### config.mk
export PLATFORM = asap7
export DESIGN_NAME = reg_file
export DESIGN_NICKNAME = d
export VERILOG_FILES = /design/src/rtl/reg_file.sv
export SDC_FILE = /design/constraint.sdc
export NUM_CORES = 1
export LEC_CHECK = 0
export ABC_CLOCK_PERIOD_IN_PS = 151
export BUFFER_PORTS_ARGS = -buffer_cell BUFx4_ASAP7_75t_R
export CORE_MARGIN = 1
export CORE_UTILIZATION = 40
export CORNER = BC
export CTS_CLUSTER_SIZE = 24
export DETAILED_ROUTE_END_ITERATION = 6
export GPL_ROUTABILITY_DRIVEN = 1
export HOLD_SLACK_MARGIN = 3.0
export MAX_ROUTING_LAYER = M5
export PLACE_DENSITY = 0.68
export SLEW_MARGIN = 5
export SYNTH_ARGS = -nofsm -noshare
export SYNTH_HDL_FRONTEND = slang
export SYNTH_SLANG_ARGS = --single-unit
### constraint.sdc
# times in ps, capacitances in fF
create_clock -name clk -period 151 [get_ports clk]
set_input_delay 15.1 -clock clk [delete_from_list [all_inputs] [get_ports clk]]
set_output_delay 15.1 -clock clk [all_outputs]
set_load 0.5 [all_outputs]
### src/rtl/reg_file.sv
// General-purpose register file with condition codes.
// Holds NREGS registers plus a one-hot {n,z,p} flag register. Reads are
// combinational with no write-to-read bypass. Writes and flag loads happen
// on the rising clock edge.
module reg_file #(
  parameter int unsigned WIDTH = 16,
  parameter int unsigned NREGS = 8
) (
  input  logic             clk,
  input  logic             rst_n,
  input  logic [2:0]       dr,
  input  logic [2:0]       sr1,
  input  logic [2:0]       sr2,
  input  logic [4:0]       imm5,
  input  logic             sr2mux_sel,
  input  logic [WIDTH-1:0] bus,
  input  logic             ld_reg,
  input  logic             ld_cc,
  output logic [WIDTH-1:0] sr1_out,
  output logic [WIDTH-1:0] sr2mux_out,
  output logic             n,
  output logic             z,
  output logic             p
);

  logic [WIDTH-1:0] regs_q [NREGS];
  logic [WIDTH-1:0] regs_d [NREGS];
  logic [2:0]       nzp_q;
  logic [2:0]       nzp_d;
  logic [WIDTH-1:0] imm_sext;

  // Next-state for the register array: only dr changes, and only when ld_reg is set.
  always_comb begin
    regs_d = regs_q;
    if (ld_reg) begin
      regs_d[dr] = bus;
    end
  end

  // Next-state for the flags: classify the bus value as negative, zero or positive.
  always_comb begin
    nzp_d = nzp_q;
    if (ld_cc) begin
      if (bus[WIDTH-1]) begin
        nzp_d = 3'b100;
      end else if (bus == '0) begin
        nzp_d = 3'b010;
      end else begin
        nzp_d = 3'b001;
      end
    end
  end

  // State update; reset is asynchronous and discards any pending load.
  always_ff @(posedge clk or negedge rst_n) begin
    if (!rst_n) begin
      regs_q <= '{default: '0};
      nzp_q  <= 3'b010;
    end else begin
      regs_q <= regs_d;
      nzp_q  <= nzp_d;
    end
  end

  // Operand outputs: direct reads of the current register contents.
  assign imm_sext   = {{(WIDTH - 5){imm5[4]}}, imm5};
  assign sr1_out    = regs_q[sr1];
  assign sr2mux_out = sr2mux_sel ? imm_sext : regs_q[sr2];

  assign n = nzp_q[2];
  assign z = nzp_q[1];
  assign p = nzp_q[0];

endmodule

### asap7_excerpts/config.mk
# From asap7/config.mk (excerpt)
# A value set with ?= is a default, which the design's own settings replace.
export DONT_USE_CELLS          = *x1p*_ASAP7* *xp*_ASAP7*
export DONT_USE_CELLS          += SDF* ICG*
export IO_PLACER_H             ?= M4
export IO_PLACER_V             ?= M5
export MIN_ROUTING_LAYER       ?= M2
export MIN_CLK_ROUTING_LAYER   ?= M4
export MAX_ROUTING_LAYER       ?= M7
### asap7_excerpts/tech.lef
# From asap7/lef/asap7_tech_1x_201209.lef (excerpt)
LAYER M2
  TYPE ROUTING ;
  DIRECTION HORIZONTAL ;
  WIDTH 0.018 ;
  PITCH 0.045 0.036 ;
END M2
LAYER M3
  TYPE ROUTING ;
  DIRECTION VERTICAL ;
  PITCH 0.036 ;
  WIDTH 0.018 ;
END M3
LAYER M4
  TYPE ROUTING ;
  DIRECTION HORIZONTAL ;
  PITCH 0.048 ;
  WIDTH 0.024 ;
END M4
LAYER M5
  TYPE ROUTING ;
  DIRECTION VERTICAL ;
  PITCH 0.048 ;
  WIDTH 0.024 ;
END M5
LAYER M6
  TYPE ROUTING ;
  DIRECTION HORIZONTAL ;
  PITCH 0.064 ;
  WIDTH 0.032 ;
END M6
LAYER M7
  TYPE ROUTING ;
  DIRECTION VERTICAL ;
  PITCH 0.064 ;
  WIDTH 0.032 ;
  TYPE ROUTING ;
  DIRECTION VERTICAL ;
END M7
# From asap7/lef/asap7sc7p5t_28_R_1x_220121a.lef (excerpt)
SITE asap7sc7p5t
  CLASS CORE ;
  SIZE 0.054 BY 0.270 ;
END asap7sc7p5t
### asap7_excerpts/setRC.tcl
# From asap7/setRC.tcl (excerpt)
# Resistance in kohm and capacitance in fF, per um of wire. Final timing uses extracted values instead.
set_layer_rc -layer M2 -resistance 4.62311E-02 -capacitance 1.84542E-01
set_layer_rc -layer M3 -resistance 3.63251E-02 -capacitance 1.53955E-01
set_layer_rc -layer M4 -resistance 2.03083E-02 -capacitance 1.89434E-01
set_layer_rc -layer M5 -resistance 1.93005E-02 -capacitance 1.71593E-01
set_layer_rc -layer M6 -resistance 1.18619E-02 -capacitance 1.76146E-01
set_layer_rc -layer M7 -resistance 1.25311E-02 -capacitance 1.47030E-01
set_wire_rc -signal -resistance 3.23151E-02 -capacitance 1.73323E-01
set_wire_rc -clock -resistance 5.13971E-02 -capacitance 1.44549E-01
### asap7_excerpts/cells.lib
/* Excerpt of the cell library that the flow read, with its values unchanged. Cells: for some kinds
   of gate, the type with the most instances after synthesis of the first run. Some cells of the
   worst setup path after layout of the first run are included. Some of that path's arcs have their
   delay table, with only the index points near the path's slews and loads. Of an arc's conditions,
   only those that set its delay on the path are kept. Units and nominal conditions, the same in
   each file, are given once. Everything else is left out. */
/* asap7/lib/NLDM/asap7sc7p5t_AO_RVT_FF_nldm_211120.lib.gz */
library (asap7sc7p5t_AO_RVT_FF_nldm_211120) {
  delay_model : table_lookup;
  capacitive_load_unit (1,ff);
  leakage_power_unit : "1pW";
  time_unit : "1ps";
  voltage_unit : "1V";
  nom_temperature : 0;
  nom_voltage : 0.77;
  operating_conditions (PVT_0P77V_0C) {
    process : 1;
    temperature : 0;
    voltage : 0.77;
  }
  cell (AO21x1_ASAP7_75t_R) {
    area : 0.08748;
    leakage_power () {
      value : 82.0151;
    }
    pin (Y) {
      direction : output;
      function : "(A1 * A2) + (B)";
    }
    pin (A1) {
      direction : input;
      capacitance : 0.620008;
      rise_capacitance : 0.620008;
      fall_capacitance : 0.611597;
    }
    pin (A2) {
      direction : input;
      capacitance : 0.634173;
      rise_capacitance : 0.634173;
      fall_capacitance : 0.634001;
    }
    pin (B) {
      direction : input;
      capacitance : 0.634463;
      rise_capacitance : 0.626818;
      fall_capacitance : 0.634463;
    }
  }
}
/* asap7/lib/NLDM/asap7sc7p5t_INVBUF_RVT_FF_nldm_220122.lib.gz */
library (asap7sc7p5t_INVBUF_RVT_FF_nldm_211120) {
  lu_table_template (delay_template_7x7_x1) {
    variable_1 : input_net_transition;
    variable_2 : total_output_net_capacitance;
  }
  cell (BUFx3_ASAP7_75t_R) {
    area : 0.08748;
    pin (Y) {
      direction : output;
      function : "A";
      timing () {
        related_pin : "A";
        timing_sense : positive_unate;
        timing_type : combinational;
        cell_rise (delay_template_7x7_x1) {
          index_1 ("20, 40");
          index_2 ("1.44, 2.88");
          values ( \
            "15.8255, 17.495", \
            "19.397, 21.1285" \
          );
        }
      }
    }
    pin (A) {
      direction : input;
      capacitance : 0.693513;
      rise_capacitance : 0.693366;
      fall_capacitance : 0.693513;
    }
  }
}
/* asap7/lib/NLDM/asap7sc7p5t_OA_RVT_FF_nldm_211120.lib.gz */
library (asap7sc7p5t_OA_RVT_FF_nldm_211120) {
  lu_table_template (delay_template_7x7_x1) {
    variable_1 : input_net_transition;
    variable_2 : total_output_net_capacitance;
  }
  cell (OA211x2_ASAP7_75t_R) {
    area : 0.11664;
    pin (Y) {
      direction : output;
      function : "(A1 * B * C) + (A2 * B * C)";
      timing () {
        related_pin : "B";
        timing_sense : positive_unate;
        timing_type : combinational;
        when : "(A1 * A2 * C)";
        cell_fall (delay_template_7x7_x1) {
          index_1 ("5, 10");
          index_2 ("1.44, 2.88");
          values ( \
            "25.5709, 28.4498", \
            "27.1545, 30.0301" \
          );
        }
      }
    }
    pin (A1) {
      direction : input;
      capacitance : 0.541166;
      rise_capacitance : 0.536639;
      fall_capacitance : 0.541166;
    }
    pin (A2) {
      direction : input;
      capacitance : 0.570419;
      rise_capacitance : 0.570067;
      fall_capacitance : 0.570419;
    }
    pin (B) {
      direction : input;
      capacitance : 0.437017;
      rise_capacitance : 0.437017;
      fall_capacitance : 0.430291;
    }
    pin (C) {
      direction : input;
      capacitance : 0.447261;
      rise_capacitance : 0.447261;
      fall_capacitance : 0.439142;
    }
  }
  cell (OA21x2_ASAP7_75t_R) {
    area : 0.10206;
    leakage_power () {
      value : 118.393;
    }
    pin (Y) {
      direction : output;
      function : "(A1 * B) + (A2 * B)";
    }
    pin (A1) {
      direction : input;
      capacitance : 0.618357;
      rise_capacitance : 0.61012;
      fall_capacitance : 0.618357;
    }
    pin (A2) {
      direction : input;
      capacitance : 0.64849;
      rise_capacitance : 0.64849;
      fall_capacitance : 0.648421;
    }
    pin (B) {
      direction : input;
      capacitance : 0.636321;
      rise_capacitance : 0.636321;
      fall_capacitance : 0.629252;
    }
  }
}
/* asap7/lib/NLDM/asap7sc7p5t_SIMPLE_RVT_FF_nldm_211120.lib.gz */
library (asap7sc7p5t_SIMPLE_RVT_FF_nldm_250407) {
  lu_table_template (delay_template_7x7) {
    variable_1 : input_net_transition;
    variable_2 : total_output_net_capacitance;
  }
  cell (NAND2x1_ASAP7_75t_R) {
    area : 0.08748;
    cell_leakage_power : 73.0228;
    leakage_power () {
      value : 73.0228;
    }
    pin (Y) {
      direction : output;
      function : "(!A) + (!B)";
      timing () {
        related_pin : "B";
        timing_sense : negative_unate;
        timing_type : combinational;
        cell_fall (delay_template_7x7) {
          index_1 ("5, 10");
          index_2 ("0.72, 1.44");
          values ( \
            "5.07962, 6.60964", \
            "6.2146, 8.04685" \
          );
        }
      }
    }
    pin (A) {
      direction : input;
      capacitance : 1.07898;
      rise_capacitance : 1.07898;
      fall_capacitance : 1.04531;
    }
    pin (B) {
      direction : input;
      capacitance : 1.08055;
      rise_capacitance : 1.07894;
      fall_capacitance : 1.08055;
    }
  }
  cell (OR3x1_ASAP7_75t_R) {
    area : 0.08748;
    pin (Y) {
      direction : output;
      function : "(A) + (B) + (C)";
      timing () {
        related_pin : "C";
        timing_sense : positive_unate;
        timing_type : combinational;
        cell_fall (delay_template_7x7) {
          index_1 ("5, 10, 20");
          index_2 ("0.72, 1.44");
          values ( \
            "19.7481, 22.3152", \
            "20.6325, 23.1986", \
            "22.3352, 24.8895" \
          );
        }
      }
    }
    pin (A) {
      direction : input;
      capacitance : 0.653695;
      rise_capacitance : 0.653695;
      fall_capacitance : 0.652467;
    }
    pin (B) {
      direction : input;
      capacitance : 0.613187;
      rise_capacitance : 0.60146;
      fall_capacitance : 0.613187;
    }
    pin (C) {
      direction : input;
      capacitance : 0.646268;
      rise_capacitance : 0.633163;
      fall_capacitance : 0.646268;
    }
  }
}
/* asap7/lib/NLDM/asap7sc7p5t_SEQ_RVT_FF_nldm_220123.lib */
library (asap7sc7p5t_SEQ_RVT_FF_nldm_220123) {
  lu_table_template (delay_template_7x7) {
    variable_1 : input_net_transition;
    variable_2 : total_output_net_capacitance;
  }
  cell (DFFASRHQNx1_ASAP7_75t_R) {
    area : 0.37908;
    leakage_power () {
      value : 190.671;
    }
    pin (QN) {
      direction : output;
      function : "IQN";
      timing () {
        related_pin : "CLK";
        timing_sense : non_unate;
        timing_type : rising_edge;
        cell_rise (delay_template_7x7) {
          index_1 ("10, 20");
          index_2 ("1.44, 2.88, 5.76");
          values ( \
            "42.001, 47.8334, 57.5094", \
            "44.7092, 50.5411, 60.2201" \
          );
        }
      }
    }
    pin (CLK) {
      direction : input;
      capacitance : 0.503152;
      rise_capacitance : 0.503152;
      fall_capacitance : 0.502958;
    }
    pin (D) {
      direction : input;
      capacitance : 0.623429;
      rise_capacitance : 0.623429;
      fall_capacitance : 0.620511;
    }
    pin (RESETN) {
      direction : input;
      capacitance : 0.802909;
      rise_capacitance : 0.802909;
      fall_capacitance : 0.800303;
    }
    pin (SETN) {
      direction : input;
      capacitance : 1.16446;
      rise_capacitance : 1.16211;
      fall_capacitance : 1.16446;
    }
    ff (IQN,IQNN) {
      clear : "!SETN";
      clocked_on : "CLK";
      next_state : "!D";
      preset : "!RESETN";
    }
  }
}
Word level (Yosys, flattened, before mapping)
Index checks and enable logic that the tools add are counted.
{ "op_classes": {"order_cmp": 4, "mux": 12, "n_bitwise": 3, "reduce_logical": 2} }
{ "ops": {"columns": ["operator", "n"], "rows": [
  ["bitwise mux 128 bit", 1],
  ["binary-select mux 16 bit (select 3 bit)", 2],
  ["two-way mux 16 bit", 6],
  ["demux 16 bit (select 3 bit)", 1],
  ["zero test 16 bit", 1],
  ["greater-or-equal comparator 4 bit (second input constant)", 3],
  ["inverter 3 -> 4 bit", 3],
  ["< comparator 4 x 1 -> 1 bit (second input constant)", 1],
  ["two-way mux 3 bit", 1],
  ["two-way mux 2 bit", 1],
  ["logical AND 1 bit", 1]
]} }
{ "totals": {"ff_bits": 131, "in_bits": 35, "out_inout_bits": 35, "elab_cells": 30} }

Logic depth before layout (Yosys ltp)
Gate-level depths: netlist of the first run.
{ "depth": {"ltp_word": 6, "ltp_mapped": 6, "mapped_depth_nobuf": 4} }

Worst setup path before layout of the first run
OpenSTA, ideal clock, no wires.
{ "synth_path": {"path_type": "in2out", "start": "in sr2[1]", "end": "out sr2mux_out[2]", "arrival_ps": 124.2, "t_required_ps": 135.9, "slack_ps": 11.7, "cell_stages": 6, "n_path_buf": 2, "cell_sequence": "BUFx3 > BUFx2 > NAND2x1 > OA211x2 > OA33x2 > OA21x2"} }
{ "synth_via": {"elab_chain_cells": 5} }
{ "synth_rtl": {"columns": ["item", "line_no", "text"], "rows": [
  ["start, declared", "13", "input logic [2:0] sr2,"],
  ["inverter 3 -> 4 bit (not written as such)", "68", "assign sr2mux_out = sr2mux_sel ? imm_sext : regs_q[sr2];"],
  ["binary-select mux 16 bit (select 3 bit)", "68", null],
  ["two-way mux 16 bit (not written as such) (2 in series)", "68", null],
  ["two-way mux 16 bit", "68", null],
  ["end, declared", "20", "output logic [WIDTH-1:0] sr2mux_out,"]
]} }
Every way passes these cells. The select of a mux whose other input is x is not followed.

Final worst setup path of the first run
{ "layout_path": {"start": "reg regs_q[9] in the netlist's numbering", "end": "out sr1_out[9]"} }
{ "layout_via": {"elab_chain_cells": 3} }
{ "layout_rtl": {"columns": ["item", "line_no", "text"], "rows": [
  ["start, declared", "26", "logic [WIDTH-1:0] regs_q [NREGS];"],
  ["start signal, assigned", "60", "regs_q <= regs_d;"],
  ["binary-select mux 16 bit (select 3 bit)", "67", "assign sr1_out = regs_q[sr1];"],
  ["two-way mux 16 bit (not written as such) (2 in series)", "67", null],
  ["end, declared", "19", "output logic [WIDTH-1:0] sr1_out,"]
]} }
Every way passes these cells. The select of a mux whose other input is x is not followed.

The excerpt's cells in the synthesized netlist of the first run
{ "synth_cell_usage": {"columns": ["cell", "n", "total_area_um2"], "rows": [
  ["NAND2x1", 182, 15.921],
  ["DFFASRHQNx1", 131, 49.659],
  ["OA21x2", 105, 10.716],
  ["OA211x2", 92, 10.731],
  ["AO21x1", 89, 7.786],
  ["OR3x1", 32, 2.799],
  ["BUFx3", 18, 1.575],
  ["other types (17)", 274, 21.549],
  ["all cells", 923, 120.737]
]} }

Slew, load and delay along the final worst setup path of the first run
Extracted parasitics: loads include the wires, and delays are computed at the effective capacitance, not at the whole load.
{ "layout_path_start": {"path_type": "reg2out", "launch_clock_arrival_ps": 61.8} }
{ "layout_path_arcs": {"columns": ["cell", "arc", "edge_in_out", "input_wire_delay_ps", "input_transition_ps", "output_load_fF", "arc_delay_ps"], "rows": [
  ["DFFASRHQNx1", "CLK->QN", "rise->rise", 0.0, 11.3, 3.28, 49.3],
  ["BUFx3", "A->Y", "rise->rise", 0.5, 30.4, 1.38, 17.6],
  ["NAND2x1", "B->Y", "rise->fall", 0.2, 7.0, 0.80, 5.7],
  ["OA211x2", "B->Y", "fall->fall", 0.1, 7.9, 0.74, 25.1],
  ["OR3x1", "C->Y", "fall->fall", 0.1, 9.4, 0.75, 20.6],
  ["OA21x2", "B->Y", "fall->fall", 0.1, 9.0, 2.06, 14.6],
  ["BUFx6f", "A->Y", "fall->fall", 0.3, 10.5, 1.61, 12.8]
]} }
{ "layout_path_end": {"arrival_ps": 208.9, "t_required_ps": 135.9, "slack_ps": -73.0} }

==> results.toml, run 1 <==
[timing]
slew_viol_final = 0
rsz0062_at_grt = "yes"
finalHoldViolations = 0
worst_pin_slew_ps = 89.64
fin_crit_ps = 224.0
relSlewSlack = 0.7199
fin_ws_ps = -73.03
setup-tns-final_ps = -2128
final-setup-viol-count = 32
skew_ps = 0
max_freq_mhz = 4464
period_share = 1.484

[worst_setup_path]
cp_slowest_stage_delay_ps = 49
critical_path.cell_chain = "BUFx3 > NAND2x1 > OA211x2 > OR3x1 > OA21x2 > BUFx6f"
crit_fanout = 3
critPathArrivalTime_ps = 209
cp-start-kind = "register"
crit_slowest_cell = "DFFASRHQNx1"
criticalPathCategory = "register to output pin"
cp.required_ps = 136
critPathCaptureType = "output pin"

[place]
gp_congestion = 0.6544
placed_area_sq_um = 148.9
pre_cts_slack_ps = -30.69
io_buffer_count = 69
dp_hpwl_um = 2258

[drt]
vias_per_cell = 7.005
drt_iter0_drc = 281
vias = 10180
wl_per_cell_um = 2.258
dr.pass1.iters = 4
postRouteAntennaNets = 0
drc = 0
wirelength_um = 3281

[logic_synthesis]
ys_types = 24
async_reset_ff_frac = 1.000
ys_seq_area_frac = 0.4113
ys_warn_count = 1
synth-main-ff-cell = "DFFASRHQNx1"
synth_seq_cells = 131
avgSynthCellArea_sq_um = 0.1308
syn-cell-area_sq_um = 120.7
syn_inst = 923

[floorplan]
num_rows = 64
die-height_um = 19.37
die-area_sq_um = 375.3
io_pins = 70
die_x_um = 19.37
initial_core_util = 0.4031
coreArea_sq_um = 299.5

[power]
power_density_nw_per_um2 = 31960
power.static_leakage_nw = 91.76
ir_worst_vdd_mv = 10.73

[clock_tree]
clk_pin_slew_ps = 13
clk_latency_ps = 63
clockBufferDepth = 2
cts_inserted_buffers = 17
cts_tree = "built"
root_buffer = "BUFx4"
htree_levels = 4
cts_sinks = 131

[final_layout]
insertedDiodeCount = 0
stdcell_area_sq_um = 160.6
syn2layout_area_growth_pct = 33.04
drive_gt1_frac = 0.4468
fin_nets = 1347

[global_route]
grt_pass1_vias = 9071
grt_pass1_wl_um = 4970
grt.total_usage = 0.1406
grt_max_degree = 43
grt_overflow = 0

[worst_hold_path]
hold_path.class = "input port to register"

[outcome]
status = "finished, violations left"
violations = "setup timing"

[flow_run]
cap_violations = 0
[where the power goes]
| group | internal (mW) | total, mW | switching [mW] |
|---|---|---|---|
| sequential | 1.50 | 1.73 | 0.227 |
| combinational | 1.21 | 1.98 | 0.762 |
| clock | 0.840 | 1.43 | 0.587 |
| total | 3.56 | 5.13 | 1.58 |
[per-layer routing]
layer	vias to the layer above	GRT usage	wire, um
M7	-	-	0
M2	5672	0.2584	1231
M6	0	-	0
M1	3775	-	-
M5	0	0.01668	41
M3	676	0.2212	1617
M4	55	0.02929	391
[cells by family after synthesis]
| family | count (synthesis) | share of synthesized area |
|---|---|---|
| AO/OA/AOI/OAI | 315 | 0.2713 |
| other | 1 | 0.0003623 |
| AND/OR/NAND/NOR | 323 | 0.2357 |
| flip-flops | 131 | 0.4113 |
| buffers and inverters | 153 | 0.08127 |
[worst paths after layout]
check                           cells after the start                       to  slack [ps]                     from
worst max-delay path                                6               sr1_out[9]         -73    regs_q[9]$_DFFE_PN0P_
max in group asynchronous                           6   regs_q[65]$_DFFE_PN0P_          77                    rst_n
worst max register to register                      5    regs_q[5]$_DFFE_PN0P_          29    regs_q[5]$_DFFE_PN0P_
worst min-delay path                                4  regs_q[104]$_DFFE_PN0P_           7                   bus[8]
worst min register to register                      2  regs_q[123]$_DFFE_PN0P_          48  regs_q[123]$_DFFE_PN0P_
min in group asynchronous                           5     nzp_q[0]$_DFFE_PN0P_           9                    rst_n
[sequential cells by signal, summed over array words and instances (netlist names)]
signal / cells
regs_q: 128
nzp_q: 3
[cell type report]
cell class | instances | area [sq um]
Clock buffer | 22 | 4.359
Clock inverter | 10 | 0.8456
Fill cell | 1476 | 138.9
Inverter | 66 | 2.901
Multi-Input combinational cell | 638 | 61.22
Sequential cell | 131 | 49.66
Tap cell | 128 | 3.732
Tie cell | 131 | 5.730
Timing Repair Buffer | 327 | 32.18
[worst max-delay path: cells and delay by family, from the launching register on]
family,cells,cell delay (ps)
AOI/OAI and AO/OA,2,40
DFF,1,49
buffers and inverters,2,30
and+or+nand+nor,2,26
[what timing repair did]
action                                 in CTS  in global routing
hold buffers                               43                  0
setup endpoints to repair                  34                 35
endpoints found under the hold margin     262                  0
setup buffers                              18                  8
gates resized for setup                    49                  6
pin swaps                                 116                 61
[synthesized netlist by cell type, types with 2 or more instances]
master | instances | area (sq um)
OR3x1 | 32 | 2.799
DFFASRHQNx1 | 131 | 49.66
OR5x1 | 2 | 0.2333
OR2x2 | 14 | 1.225
NOR2x1 | 66 | 5.774
BUFx2 | 66 | 4.811
AO21x1 | 89 | 7.786
OA211x2 | 92 | 10.73
AND4x1 | 4 | 0.4082
BUFx3 | 18 | 1.575
OR4x1 | 6 | 0.6124
OA21x2 | 105 | 10.72
INVx1 | 65 | 2.843
NAND2x1 | 182 | 15.92
AO32x1 | 12 | 1.400
OAI21x1 | 12 | 1.400
OA33x2 | 4 | 0.5832
AND2x2 | 17 | 1.487
[through the flow]
step | hold slack [ps] | util | power (mW) | std cells
floorplan | -10.69 | - | 2.911 | 1053
global placement | 24.84 | 0.4972 | 3.564 | 1352
detailed placement | 24.59 | 0.4972 | 3.577 | 1352
CTS | 3.997 | 0.5334 | 5.102 | 1445
global route | 4.920 | 0.5363 | 5.271 | 1453
finish | 7.067 | 0.5363 | 5.133 | 1453
[layout by cell type (no fill, tap or decap), drive strengths merged, types with 14 or more instances in the layout]
cell type  count
AND2          17
AO21          89
BUF          349
DFFASRHQN    131
INV           76
NAND2        182
NOR2          66
OA21         105
OA211         92
OR2           14
OR3           32
TIEHI        131
No activity file was read; power rests on OpenSTA's default activity.
==> run 2, diff against run 1 <==
==> constraint.sdc (replaced) <==
# times in ps, capacitances in fF
create_clock -name clk -period 151 [get_ports clk]
set_input_delay 7.55 -clock clk [delete_from_list [all_inputs] [get_ports clk]]
set_output_delay 7.55 -clock clk [all_outputs]
set_load 0.5 [all_outputs]
==> results.toml, run 2 (synthesis results as in run 1) <==
[place]
placed_area_sq_um = 143.7
gp_congestion = 0.6521
place_inst = 1295
dp_hpwl_um = 2247
pre_cts_slack_ps = -10.29
io_buffer_count = 69

[worst_hold_path]
whs_path_depth = 5
hold_path.class = "input port to register"

[final_layout]
syn2layout_area_growth_pct = 30.93
largest_registers = "regs_q x128, nzp_q x3"
stdcell_area_sq_um = 158.1
final_common_cell = "NAND2x1"
layout_common_cells = "NAND2x1, BUFx3, DFFASRHQNx1, TIEHIx1, OA21x2"
fin_util = 0.5277
fin_nets = 1321
insertedDiodeCount = 0
finalNonFillerCells = 1427
drive_gt1_frac = 0.4365
regMostFlops = "regs_q"
largest_reg_flops = 128

[clock_tree]
cts_sinks = 131
clockBufferDepth = 2
root_buffer = "BUFx4"
cts_tree = "built"
cts_inserted_buffers = 17
clk_latency_ps = 62
clk_pin_slew_ps = 14
htree_levels = 4

[flow_run]
cap_violations = 0

[global_route]
grt.total_usage = 0.1416
grt_pass1_wl_um = 4980
grt_overflow = 0
grt_pass1_vias = 9011
grt_max_degree = 43

[timing]
max_freq_mhz = 4618
relSlewSlack = 0.7127
final-setup-viol-count = 32
fin_ws_ps = -65.55
period_share = 1.434
whs_ps = 5.207
fin_crit_ps = 216.5
finalHoldViolations = 0
skew_ps = 0
worst_pin_slew_ps = 91.94
rsz0062_at_grt = "yes"
slew_viol_final = 0

[worst_setup_path]
critPathCaptureType = "output pin"
crit_fanout = 3
cp-start-kind = "register"
ff2ff_path_depth = 6
cp.required_ps = 143
critPathArrivalTime_ps = 209
criticalPathCategory = "register to output pin"

[floorplan]
initial_core_util = 0.4031
io_pins = 70
num_rows = 64
die_x_um = 19.37
coreArea_sq_um = 299.5
die-area_sq_um = 375.3
die-height_um = 19.37

[drt]
postRouteAntennaNets = 0
dr.pass1.iters = 5
vias = 10100
wirelength_um = 3285
vias_per_cell = 7.079
drt_iter0_drc = 313
drc = 0
wl_per_cell_um = 2.302

[outcome]
violations = "setup timing"
status = "finished, violations left"

[power]
power.static_leakage_nw = 88.90
ir_worst_vdd_mv = 9.760
power_density_nw_per_um2 = 31760
[run 2: changes by cell type in the layout (fill, tap and decap cells not counted), moves of 2 or more]
cell,delta
BUFx4,+3
BUFx3,-51
CKINVDCx5p33,+2
BUFx2,+24
BUFx8,-2
BUFx6f,+2
INVx5,+2
BUFx4f,-3
[run 2: layout make-up]
type / instances / area, sq um
Fill cell: 1540 / 141.5
Multi-Input combinational cell: 638 / 61.22
Sequential cell: 131 / 49.66
Timing Repair Buffer: 301 / 29.28
Tie cell: 131 / 5.730
Clock buffer: 20 / 4.010
Tap cell: 128 / 3.732
Inverter: 66 / 2.916
Clock inverter: 12 / 1.531
[run 2: path summary, 6_finish.rpt]
| path | slack (ps) | start | endpoint |
|---|---|---|---|
| worst max-delay path | -66 | regs_q[40]$_DFFE_PN0P_ | sr1_out[8] |
| worst min-delay path | 5 | bus[0] | regs_q[32]$_DFFE_PN0P_ |
| worst max register to register | 17 | regs_q[46]$_DFFE_PN0P_ | regs_q[46]$_DFFE_PN0P_ |
| worst min register to register | 48 | regs_q[61]$_DFFE_PN0P_ | regs_q[61]$_DFFE_PN0P_ |
| max in group asynchronous | 57 | rst_n | regs_q[96]$_DFFE_PN0P_ |
| min in group asynchronous | 14 | rst_n | regs_q[26]$_DFFE_PN0P_ |
[run 2: critical path: stages, from the launching register on]
cell and delay (ps):
DFFASRHQNx1 49, BUFx3 17, NAND2x1 5, OA211x2 27
OR3x1 21, OA21x2 15, BUFx6f 13
[run 2: report_power, final]
group | switching [mW] | internal, mW
combinational | 0.727 | 1.13
clock | 0.624 | 0.796
sequential | 0.244 | 1.50
total | 1.60 | 3.43
[run 2: what timing repair did]
item,CTS,global route
setup endpoints to repair,32,33
resized for setup,46,7
hold buffers,65,2
setup buffers,20,13
hold endpoints to repair,262,8
pin swaps,119,53
[run 2: per-layer routing]
layer / GRT usage / up-vias / routed length, um / share of wire
M2: 0.2614 / 5653 / 1199 / 0.36
M4: 0.02686 / 42 / 409 / 0.12
M6: - / 0 / 0 / 0
M1: - / 3723 / - / -
M7: - / - / 0 / 0
M5: 0.01602 / 0 / 34 / 0.010
M3: 0.2245 / 684 / 1642 / 0.50
[run 2: per-stage QoR]
stage | total power, mW | setup TNS [ps]
3_3_place_gp | 3.410 | -147.7
5_1_grt | 5.160 | -2119
2_1_floorplan | 2.911 | 0
3_5_place_dp | 3.420 | -149.7
6_report | 5.021 | -1900
4_1_cts | 4.970 | -1974
==> run 3, diff against run 2 <==
Settings changed: SETUP_SLACK_MARGIN from default to 40.0.
==> results.toml, run 3 (synthesis results as in run 1) <==
[outcome]
status = "finished, violations left"
violations = "setup timing"

[final_layout]
drive_gt1_frac = 0.4337
insertedDiodeCount = 0
n_fill_cell = 1564
regMostFlops = "regs_q"
syn2layout_area_growth_pct = 29.25
largest_registers = "regs_q x128, nzp_q x3"
layout_common_cells = "NAND2x1, DFFASRHQNx1, TIEHIx1"
largest_reg_flops = 128
finalNonFillerCells = 1410
final_common_cell = "NAND2x1"
fin_util = 0.5210
fin_nets = 1305

[worst_setup_path]
critical_path.cell_chain = "NAND2x1 > OA211x2 > OR3x1 > AO32x1 > BUFx4f"
cp.required_ps = 143
criticalPathCategory = "register to output pin"
cp-start-kind = "register"
cp_num_cells = 5
critPathBufInv = 1
crit_fanout = 3
cp_slowest_stage_delay_ps = 52
cpLargestDelayFamily = "flip-flops"
critPathArrivalTime_ps = 208
critPathCaptureType = "output pin"
ff2ff_path_depth = 5
crit_slowest_cell = "DFFASRHQNx1"

[worst_hold_path]
hold_path.class = "input port to register"
whs_path_depth = 5

[drt]
dr.pass1.iters = 6
drt_iter0_drc = 260
vias_per_cell = 7.095
wirelength_um = 3270
postRouteAntennaNets = 0
wl_per_cell_um = 2.319
drc = 0
vias = 10000

[clock_tree]
htree_levels = 4
clockBufferDepth = 2
cts_tree = "built"
clk_pin_slew_ps = 13
root_buffer = "BUFx4"
cts_sinks = 131
cts_inserted_buffers = 17
clk_latency_ps = 62

[floorplan]
io_pins = 70
die-height_um = 19.37
initial_core_util = 0.4031
num_rows = 64
coreArea_sq_um = 299.5
die_x_um = 19.37
die-area_sq_um = 375.3

[timing]
slew_viol_final = 0
period_share = 1.429
skew_ps = 0
worst_pin_slew_ps = 92.03
whs_ps = 6.269
setup-tns-final_ps = -1862
rsz0062_at_grt = "yes"
finalHoldViolations = 0
max_freq_mhz = 4633
fin_ws_ps = -64.84
fin_crit_ps = 215.8
final-setup-viol-count = 32
relSlewSlack = 0.7124

[global_route]
grt_pass1_vias = 8957
grt.total_usage = 0.1421
grt_max_degree = 33
grt_pass1_wl_um = 4977
grt_overflow = 0

[place]
io_buffer_count = 69
gp_congestion = 0.6287
place_inst = 1279
dp_hpwl_um = 2269

[flow_run]
cap_violations = 0

[power]
power.static_leakage_nw = 87.61
ir_worst_vdd_mv = 9.903
power_density_nw_per_um2 = 31850
p_total_mw = 4.970
-- run 3: final cells by class --
type	instances	area [sq um]	share of cell area
tie cells	131	5.730	0.03672
repair buffers	285	27.57	0.1767
clock inverters	7	0.5395	0.003457
flip-flops and latches	131	49.66	0.3182
inverters	66	2.974	0.01906
clock buffers	24	4.564	0.02924
well taps	128	3.732	0.02392
multi-input cells	638	61.28	0.3927
-- run 3: worst paths after layout --
| kind | start | to | slack [ps] |
|---|---|---|---|
| max | regs_q[41]$_DFFE_PN0P_ | sr2mux_out[9] | -65 |
| min | bus[11] | regs_q[43]$_DFFE_PN0P_ | 6 |
| max reg2reg | regs_q[4]$_DFFE_PN0P_ | regs_q[4]$_DFFE_PN0P_ | 28 |
| min reg2reg | regs_q[53]$_DFFE_PN0P_ | regs_q[53]$_DFFE_PN0P_ | 48 |
| max in group asynchronous | rst_n | regs_q[102]$_DFFE_PN0P_ | 70 |
| min in group asynchronous | rst_n | regs_q[27]$_DFFE_PN0P_ | 8 |
-- run 3: per-layer routing --
layer,GRT usage,share of wire,wire length [um],vias up
M1,-,-,-,3690
M6,-,0,0,0
M5,0.02077,0.018,59,0
M3,0.2235,0.50,1631,645
M2,0.2606,0.37,1204,5619
M4,0.02654,0.11,375,50
M7,-,0,0,-
-- run 3: tightest hold or removal path, delay by kind of cell --
family	cells	cell delay, ps
compound gates	1	17
buf+inv	4	56
-- run 3: report_power, final --
group / switching [mW] / internal (mW) / total, mW / leakage (nW)
sequential: 0.249 / 1.50 / 1.75 / 15.7
clock: 0.556 / 0.858 / 1.41 / 4.66
combinational: 0.713 / 1.09 / 1.80 / 67.3
-- run 3: metrics by stage --
step,worst slack (ps),instance area [sq um]
finish,-64.84,156.1
global route,-71.66,156.1
CTS,-67.74,155.3
detailed placement,-17.04,142.0
global placement,-16.90,142.0
floorplan,24.10,128.1
-- run 3: timing repair --
item,CTS,global route
hold buffers,63,0
setup endpoints to repair,35,44
setup buffers,29,8
pin swaps,86,71
hold endpoints to repair,262,0
gates resized for setup,52,3
